**src/rtl/ov7670_sccb_master_if.sv**
```systemverilog
// rtl/ov7670_sccb_master_if.sv - handshake and SCCB pin bundle for the OV7670 SCCB write master
interface ov7670_sccb_master_if;
  logic       sccb_start;
  logic [7:0] sccb_addr;
  logic [7:0] sccb_data;
  logic       sccb_ready;
  logic       sccb_nack;
  logic       sioc;
  logic       siod_out;
  logic       siod_oe;
  logic       siod_in;

  // Sequencer / pad side: issues requests and returns the SIOD readback
  modport master (
    output sccb_start, sccb_addr, sccb_data, siod_in,
    input  sccb_ready, sccb_nack, sioc, siod_out, siod_oe
  );

  // Write master side
  modport slave (
    input  sccb_start, sccb_addr, sccb_data, siod_in,
    output sccb_ready, sccb_nack, sioc, siod_out, siod_oe
  );
endinterface

```
**src/rtl/ov7670_sccb_master.sv**
```systemverilog
// rtl/ov7670_sccb_master.sv - SCCB 3-phase write master (start, ID, register, data, stop)
module ov7670_sccb_master #(
  parameter int          CLK_FREQ  = 25_000_000,
  parameter int          SCCB_FREQ = 100_000,
  parameter logic [7:0]  DEV_ADDR  = 8'h42
) (
  input logic               clk,
  input logic               reset,
  ov7670_sccb_master_if.slave bus
);

  localparam int QTR = CLK_FREQ / (4 * SCCB_FREQ);
  localparam int QW  = (QTR < 2) ? 1 : $clog2(QTR);
  localparam logic [QW-1:0] QLAST = QW'(QTR - 1);

  if (QTR < 2) begin : g_qtr_check
    $error("ov7670_sccb_master: CLK_FREQ/(4*SCCB_FREQ) must be at least 2");
  end

  typedef enum logic [2:0] {S_IDLE, S_START, S_BIT, S_STOP, S_BUF} state_t;

  state_t        r_state;
  logic [1:0]    r_quarter;
  logic [4:0]    r_bit;
  logic [QW-1:0] r_qcnt;
  logic [23:0]   r_shift;
  logic [1:0]    r_sync;
  logic          r_ready;
  logic          r_nack;
  logic          r_sioc;
  logic          r_oe;
  logic          r_out;

  logic w_accept;
  logic w_tick;
  logic w_dc;

  // Bit slots 8, 17 and 26 are the SCCB don't-care (ACK) positions
  function automatic logic f_dc(input logic [4:0] b);
    return (b == 5'd8) || (b == 5'd17) || (b == 5'd26);
  endfunction

  // Pin levels {sioc, siod_oe, siod_out} for a given position in the frame
  function automatic logic [2:0] f_pins(input state_t s, input logic [1:0] q,
                                        input logic [4:0] b, input logic d);
    logic [2:0] p;
    p = 3'b111;
    case (s)
      S_START: p = {~q[1], 1'b1, 1'b0};
      S_BIT:   p = f_dc(b) ? {(q == 2'd1) || (q == 2'd2), 1'b0, 1'b1}
                           : {(q == 2'd1) || (q == 2'd2), 1'b1, d};
      S_STOP:  p = {(q != 2'd0), 1'b1, q[1]};
      default: p = 3'b111;
    endcase
    return p;
  endfunction

  assign w_accept = bus.sccb_start & r_ready;
  assign w_tick   = (r_state != S_IDLE) && (r_qcnt == QLAST);
  assign w_dc     = f_dc(r_bit);

  assign bus.sccb_ready = r_ready;
  assign bus.sccb_nack  = r_nack;
  assign bus.sioc       = r_sioc;
  assign bus.siod_oe    = r_oe;
  assign bus.siod_out   = r_out;

  // Frame sequencer: quarter timing, bit shifting, registered pin drive and status flags
  always_ff @(posedge clk or posedge reset) begin
    if (reset) begin
      r_state   <= S_IDLE;
      r_quarter <= 2'd0;
      r_bit     <= 5'd0;
      r_qcnt    <= '0;
      r_shift   <= 24'd0;
      r_sync    <= 2'b00;
      r_ready   <= 1'b1;
      r_nack    <= 1'b0;
      r_sioc    <= 1'b1;
      r_oe      <= 1'b1;
      r_out     <= 1'b1;
    end else begin
      r_sync <= {r_sync[0], bus.siod_in};

      if (r_state == S_IDLE || w_tick) r_qcnt <= '0;
      else                             r_qcnt <= r_qcnt + QW'(1);

      // Slave ACK sampled late in the high phase of each don't-care bit
      if (w_tick && r_state == S_BIT && r_quarter == 2'd2 && w_dc && r_sync[1])
        r_nack <= 1'b1;

      if (r_state == S_IDLE) begin
        if (w_accept) begin
          r_state   <= S_START;
          r_quarter <= 2'd0;
          r_bit     <= 5'd0;
          r_shift   <= {DEV_ADDR, bus.sccb_addr, bus.sccb_data};
          r_ready   <= 1'b0;
          r_nack    <= 1'b0;
          {r_sioc, r_oe, r_out} <= 3'b110;
        end
      end else if (w_tick) begin
        r_quarter <= r_quarter + 2'd1;
        if (r_quarter != 2'd3) begin
          {r_sioc, r_oe, r_out} <= f_pins(r_state, r_quarter + 2'd1, r_bit, r_shift[23]);
        end else begin
          case (r_state)
            S_START: begin
              r_state <= S_BIT;
              r_bit   <= 5'd0;
              {r_sioc, r_oe, r_out} <= f_pins(S_BIT, 2'd0, 5'd0, r_shift[23]);
            end
            S_BIT: begin
              if (r_bit == 5'd26) begin
                r_state <= S_STOP;
                {r_sioc, r_oe, r_out} <= f_pins(S_STOP, 2'd0, 5'd0, 1'b0);
              end else if (!w_dc) begin
                r_bit   <= r_bit + 5'd1;
                r_shift <= {r_shift[22:0], 1'b0};
                {r_sioc, r_oe, r_out} <= f_pins(S_BIT, 2'd0, r_bit + 5'd1, r_shift[22]);
              end else begin
                r_bit <= r_bit + 5'd1;
                {r_sioc, r_oe, r_out} <= f_pins(S_BIT, 2'd0, r_bit + 5'd1, r_shift[23]);
              end
            end
            S_STOP: begin
              r_state <= S_BUF;
              {r_sioc, r_oe, r_out} <= 3'b111;
            end
            default: begin
              r_state <= S_IDLE;
              r_ready <= 1'b1;
              {r_sioc, r_oe, r_out} <= 3'b111;
            end
          endcase
        end
      end
    end
  end

endmodule

```
**src/flat_wrapper.sv**
```systemverilog
// flat-port wrapper written by rule: the top's interface ports become plain ports
module ov7670_sccb_master_flat 
#(
  parameter int          CLK_FREQ  = 25_000_000,
  parameter int          SCCB_FREQ = 100_000,
  parameter logic [7:0]  DEV_ADDR  = 8'h42
)
  (clk, reset, bus_sccb_start, bus_sccb_addr, bus_sccb_data, bus_siod_in, bus_sccb_ready, bus_sccb_nack, bus_sioc, bus_siod_out, bus_siod_oe);
  ov7670_sccb_master_if bus_i ();
  input logic clk;
  input logic reset;
  input wire logic [$bits(bus_i.sccb_start)-1:0] bus_sccb_start;
  input wire logic [$bits(bus_i.sccb_addr)-1:0] bus_sccb_addr;
  input wire logic [$bits(bus_i.sccb_data)-1:0] bus_sccb_data;
  input wire logic [$bits(bus_i.siod_in)-1:0] bus_siod_in;
  output wire logic [$bits(bus_i.sccb_ready)-1:0] bus_sccb_ready;
  output wire logic [$bits(bus_i.sccb_nack)-1:0] bus_sccb_nack;
  output wire logic [$bits(bus_i.sioc)-1:0] bus_sioc;
  output wire logic [$bits(bus_i.siod_out)-1:0] bus_siod_out;
  output wire logic [$bits(bus_i.siod_oe)-1:0] bus_siod_oe;
  assign bus_i.sccb_start = bus_sccb_start;
  assign bus_i.sccb_addr = bus_sccb_addr;
  assign bus_i.sccb_data = bus_sccb_data;
  assign bus_i.siod_in = bus_siod_in;
  assign bus_sccb_ready = bus_i.sccb_ready;
  assign bus_sccb_nack = bus_i.sccb_nack;
  assign bus_sioc = bus_i.sioc;
  assign bus_siod_out = bus_i.siod_out;
  assign bus_siod_oe = bus_i.siod_oe;
  ov7670_sccb_master #(.CLK_FREQ(CLK_FREQ), .SCCB_FREQ(SCCB_FREQ), .DEV_ADDR(DEV_ADDR)) u_core (.clk(clk), .reset(reset), .bus(bus_i));
endmodule
```
**config.mk**
```make
export PLATFORM = ihp-sg13g2
export DESIGN_NAME = ov7670_sccb_master_flat
export DESIGN_NICKNAME = d
export VERILOG_FILES = /design/src/rtl/ov7670_sccb_master_if.sv /design/src/rtl/ov7670_sccb_master.sv /design/src/flat_wrapper.sv
export SDC_FILE = /design/constraint.sdc
export NUM_CORES = 1
export LEC_CHECK = 0
export BUFFER_PORTS_ARGS = -buffer_cell sg13g2_buf_4
export CORE_MARGIN = 24
export CORE_UTILIZATION = 53
export DETAILED_ROUTE_END_ITERATION = 10
export GPL_ROUTABILITY_DRIVEN = 0
export HOLD_SLACK_MARGIN = 0.02
export PLACE_DENSITY = 0.77
export RECOVER_POWER = 100
export SLEW_MARGIN = 20
export SYNTH_ARGS = -nofsm -noshare
export SYNTH_HDL_FRONTEND = slang
export SYNTH_SLANG_ARGS = --single-unit
```
**constraint.sdc**
```tcl
create_clock -name clk -period 1.2 [get_ports clk]
set_input_delay 0.24 -clock clk [delete_from_list [all_inputs] [get_ports clk]]
set_output_delay 0.24 -clock clk [all_outputs]
set_load 0.02 [all_outputs]
```
==> results of run 1 <==
through the flow:
step                      hold slack (ns)  utilization (%)
after global placement              0.184             65.2
after CTS                          0.0879             67.9
after detailed placement            0.184             65.2
final                               0.175             69.1
after floorplan                     0.184                -
after global routing                0.163             69.1
worst paths after layout:
check | startpoint | end | slack, ns | cells after the start
worst max-delay path | u_core.r_bit[3]$_DFFE_PP0P_ | u_core.r_shift[20]$_DFFE_PP0P_ | 0.009 | 7
worst min-delay path | bus_sccb_data[0] | u_core.r_shift[0]$_DFFE_PP0P_ | 0.18 | 3
worst max register to register | u_core.r_bit[3]$_DFFE_PP0P_ | u_core.r_shift[20]$_DFFE_PP0P_ | 0.009 | 7
worst min register to register | u_core.r_sync[0]$_DFF_PP0_ | u_core.r_sync[1]$_DFF_PP0_ | 0.19 | 0
max in group asynchronous | reset | u_core.r_shift[8]$_DFFE_PP0P_ | 0.23 | 4
min in group asynchronous | reset | u_core.r_shift[13]$_DFFE_PP0P_ | 0.48 | 2
area by class of cell:
| type | instances | area, µm² |
|---|---|---|
| clock inverters | 1 | 5.44 |
| inverters | 14 | 76.2 |
| flip-flops and latches | 47 | 2310 |
| multi-input cells | 179 | 2050 |
| repair buffers | 87 | 927 |
| clock buffers | 15 | 174 |
| fillers | 366 | 2470 |
kinds of logic (layout without fill, tap and decap cells):
logic type                count (synthesis)  in the layout  synth area share, %
xor gates and xnor gates                  6              6                 1.92
muxes                                    36             36                 14.4
AOI/OAI and AO/OA                        49             49                 10.7
buffers and inverters                    27            117                 5.04
and+or+nand+nor                          88             88                 17.2
DFF                                      47             47                 50.7
worst max-delay path, cell delays in order, from the launching register on:
cell and delay (ns):
dfrbpq_1 0.22, nor2b_2 0.12, a22oi_1 0.14, a21oi_1 0.12
nor3_2 0.12, buf_8 0.12, buf_1 0.09, mux2_1 0.16
power breakdown:
| group | total [mW] | internal [mW] | switching, mW |
|---|---|---|---|
| clock | 0.688 | 0.335 | 0.354 |
| combinational | 1.05 | 0.617 | 0.431 |
| sequential | 2.85 | 2.70 | 0.151 |
cell usage in the layout, fill, tap and decap left out, types with 2 or more instances in the layout:
master	n
buf_1	59
dfrbpq_1	45
mux2_1	36
buf_4	26
o21ai_1	25
nand2_1	17
inv_1	15
nor2_1	15
nor2b_1	14
nand3_1	11
a21oi_1	9
buf_2	9
a22oi_1	7
nand2b_1	6
a21o_1	6
nand4_1	4
buf_8	4
nor3_2	3
xor2_1	3
xnor2_1	3
and3_1	2
nor2b_2	2
a21oi_2	2
nor2_2	2
and2_1	2
or2_1	2
nor4_1	2
dlygate4sd2_1	2
buf_16	2
dfrbpq_2	2
registers in the layout (all words and copies together), names as in the netlist:
register	flops
u_core.r_qcnt	6
u_core.r_sync	2
u_core.r_shift	24
u_core.r_bit	5
u_core.bus.sccb_nack	1
u_core.bus.siod_out	1
u_core.r_quarter	2
u_core.r_state	3
u_core.bus.sccb_ready	1
u_core.bus.sioc	1
u_core.bus.siod_oe	1
what timing repair did:
item | 4_1_cts | 5_1_grt
setup endpoints to repair | 24 | 36
pin swaps | 4 | 3
endpoints found under the hold margin | 0 | 0
setup buffers | 4 | 4
gates resized for setup | 2 | 17
layer usage:
| metal | wire length, µm | global-route usage [%] | vias up |
|---|---|---|---|
| Metal4 | 322 | 0 | 0 |
| Metal1 | - | - | 1090 |
| Metal3 | 3210 | 8.32 | 48 |
| Metal2 | 4070 | 14.2 | 863 |
| Metal5 | 0 | 0 | - |
==> flow_summary.toml, run 1 <==
[detailed_routing]
drt-wirelength-per-cell_um = 22.2
drt_wl_total_mm = 7.61
routed_via_density = 5.83
drc_errors = 0
drtIter0Drc = 80
drt_first_pass_iters = 4
vias = 2001
antenna_left = 0

[power_and_ir_drop]
finalPower_mw = 4.59
power_density_nw_per_um2 = 828
ir_drop_mv = 5.74
leakagePower_nw = 191

[critical_path]
start_kind = "flop"
cp_max_fo = 6
required_ns = 1.31
cp.arrival_ns = 1.31
crit_path_end_kind = "flop"
crit_type = "reg -> reg"

[placed_design]
dp_hpwl_mm = 5.75
portBuffers = 24
detailed_place.area_um2 = 5230
place_inst = 320
pre_cts_ws_ns = -0.0453

[logic_synthesis]
synth_most_common_cell = "dfrbpq_1"
synth_top_area_cell = "dfrbpq_1"
synth_area_leaders = "dfrbpq_1, mux2_1, o21ai_1"
synth_cell_type_count = 29
synthTopCellsByCount = "dfrbpq_1, mux2_1, o21ai_1, nand2_1, nor2_1"
avgSynthCellArea_um2 = 17.9
ys_seq_area_share_pct = 50.7
synth.yosys.warnings = 1
syn_inst = 253
synthFlopType = "dfrbpq_1"
synth_top_area_share_pct = 50.7
syn_area_um2 = 4540
ys_ff_latch = 47
syn-num-nets = 273

[finish]
drive_above_1_share_pct = 15.7
areaGrowthSynthToFinish_pct = 22.0
final_area_um2 = 5540
final_cells = 343
diodes = 0
fin_nets = 358

[sta]
max_freq_mhz = 839
worst_slack_ns = 0.00865
final_period_minus_worst_setup_slack_ns = 1.19
fin_crit_sh_pct = 99.3
tightest_slew_ns = 0.245
skew_ns = 0.0119
drv_fanout = 0
max_slew_margin_pct = 90.2
hold_violations = 0
slew_violations = 0
setup_viol = 0
rsz0062_at_grt = "true"
setup_tns_ns = 0

[cts]
cts_buffer_depth = 2
cts_root_buf = "buf_4"
cts_made_buffers = 9
hold_buffers = 0
cts_tree = "done"
htreeDepth = 3
cts.sink_count = 47
path_clk_slew_ns = 0.05
clkLatencyLatePin_ns = 0.23

[global_route]
grt_pass1_vias = 2034
grt.total_usage_pct = 5.46
grt_pass1_wl_mm = 12.3
gr-total-overflow = 0
grt_max_degree = 9
antenna_found_initial = 0

[status]
status = "finished clean"

[floorplan]
core_um2 = 8010
dieArea_um2 = 19700
rows = 23
fp.dieW_um = 141
n_tap_cell = 0
io_pins = 25
start_util_pct = 56.6
die_h_um = 141

[flow_run]
drv_cap = 0

[min_path]
hp-class = "in -> reg"
Note: power is estimated with default switching activity, not from simulation.
==> run 2, diff against run 1 <==
==> constraint.sdc (replaced) <==
create_clock -name clk -period 1.2 [get_ports clk]
set_input_delay 0.12 -clock clk [delete_from_list [all_inputs] [get_ports clk]]
set_output_delay 0.12 -clock clk [all_outputs]
set_load 0.02 [all_outputs]
==> flow_summary.toml, run 2 (synthesized netlist as in run 1, its figures left out) <==
[critical_path]
required_ns = 1.30
path_delay_family = "compound AO/OA/AOI/OAI gates"
path_cells = "nor2b_2 > a22oi_1 > a21oi_1 > nor3_2 > buf_8 > buf_8 > mux2_1"
cpPeakStageDelay_ns = 0.21
crit_path_end_kind = "flop"
crit_type = "reg -> reg"
cp.arrival_ns = 1.28
cp_common_cell = "buf_8"
cp_num_buf_inv = 2
start_kind = "flop"
crit_slowest_cell = "dfrbpq_1"
cp_max_fo = 8

[power_and_ir_drop]
p_int_mw = 3.64
p_comb_share_pct = 22.6
power_density_nw_per_um2 = 833
ir_drop_mv = 4.90
leakagePower_nw = 191
finalPower_mw = 4.54
p_switching_mw = 0.897
p_sw_share_pct = 19.8
p_seq_share_pct = 62.7
p_clk_share_pct = 14.6

[global_route]
gr-total-overflow = 0
antenna_found_initial = 0
grt_max_degree = 9
grt.total_usage_pct = 5.25
grt_pass1_vias = 2008
grt_pass1_wl_mm = 11.9

[finish]
largestRegisters = "u_core.r_shift x24, u_core.r_qcnt x6, u_core.r_bit x5"
fin_nets = 358
layout_commonest_cell = "buf_1"
largest-register = "u_core.r_shift"
largest_reg_flops = 24
final_cells = 343
diodes = 0
areaGrowthSynthToFinish_pct = 20.0
final_cell_mix = "buf_1, dfrbpq_1, mux2_1"
final_area_um2 = 5450
drive_above_1_share_pct = 14.3

[detailed_routing]
vias = 1910
dr_wl_metal3_mm = 3.05
drt-metal2-wl_mm = 3.97
drtIter0Drc = 153
routed_via_density = 5.57
drt-wirelength-per-cell_um = 20.8
drt_wl_total_mm = 7.14
drc_errors = 0
drt_first_pass_iters = 7
antenna_left = 0
wl_metal4_um = 122

[floorplan]
start_util_pct = 56.6
rows = 23
die_h_um = 141
dieArea_um2 = 19700
io_pins = 25
core_um2 = 8010
n_tap_cell = 0
fp.dieW_um = 141

[placed_design]
dp_hpwl_mm = 5.75
portBuffers = 24
detailed_place.area_um2 = 5260
place_inst = 321
pre_cts_ws_ns = -0.0490

[sta]
slew_violations = 0
skew_ns = 0.00870
max_slew_margin_pct = 90.8
rsz0062_at_grt = "true"
drv_fanout = 0
timing.hold.ws_ns = 0.0581
final_period_minus_worst_setup_slack_ns = 1.18
setup_viol = 0
hold_violations = 0
tightest_slew_ns = 0.230
worst_slack_ns = 0.0204
fin_crit_sh_pct = 98.3
max_freq_mhz = 848

[min_path]
hp-class = "in -> reg"

[status]
status = "finished clean"

[cts]
cts.sink_count = 47
cts_tree = "done"
cts_root_buf = "buf_4"
path_clk_slew_ns = 0.05
htreeDepth = 3
cts_buffer_depth = 2
cts_made_buffers = 9
clkLatencyLatePin_ns = 0.23

[flow_run]
drv_cap = 0
## run 2: changes by cell type in the layout (fill, tap and decap cells not counted), sizes merged
cell | before | now
buf | 100 | 99
dlygate4sd3 | 0 | 1
## run 2: layer usage
layer   up-vias  share of wire, %  track usage, %
Metal5        -                 0               0
Metal4        0               1.7               0
Metal3       28                43            8.42
Metal2      793                56            13.1
Metal1     1089                 -               -
## run 2: what timing repair did
action                                 in CTS  in global routing
setup endpoints to repair                  28                 34
resized for setup                           2                  8
setup buffers                               5                  0
pin swaps                                   3                  1
endpoints found under the hold margin       1                  0
hold buffers                                1                  0
## run 2: final timing paths
check	from	end	slack (ns)	cells after the start
setup / recovery	u_core.r_bit[3]$_DFFE_PP0P_	u_core.r_shift[8]$_DFFE_PP0P_	0.02	7
hold / removal	bus_sccb_data[0]	u_core.r_shift[0]$_DFFE_PP0P_	0.06	3
setup reg to reg	u_core.r_bit[3]$_DFFE_PP0P_	u_core.r_shift[8]$_DFFE_PP0P_	0.02	7
hold reg to reg	u_core.r_sync[0]$_DFF_PP0_	u_core.r_sync[1]$_DFF_PP0_	0.20	0
max in group asynchronous	reset	u_core.r_bit[3]$_DFFE_PP0P_	0.33	4
min in group asynchronous	reset	u_core.r_shift[19]$_DFFE_PP0P_	0.34	2
## run 2: worst register-to-register path, stage delays in order (launching register included)
cell,delay [ns]
dfrbpq_1,0.21
nor2b_2,0.11
a22oi_1,0.13
a21oi_1,0.13
nor3_2,0.13
buf_8,0.11
buf_8,0.09
mux2_1,0.16
## run 2: final cells by class
cell class,count,area [µm²]
inverter,14,76.2
fill,390,2570
timing repair buffer,87,864
sequential,47,2310
clock inverter,1,5.44
clock buffer,15,174
multi-input combinational,179,2020
## run 2: through the flow
step	util [%]	TNS (ns)
finish	68.0	0
global route	68.0	-2.05
detailed placement	65.7	-0.693
CTS	68.8	0
floorplan	-	-0.895
global placement	65.7	-0.403
## run 2: power groups by stage
stage | registers [mW] | clock network [mW] | logic (mW)
floorplan | 2.85 | 0 | 0.764
global placement | 2.87 | 0 | 1.01
detailed placement | 2.88 | 0 | 1.04
CTS | 2.85 | 0.682 | 1.05
global route | 2.88 | 0.747 | 1.12
finish | 2.85 | 0.664 | 1.03
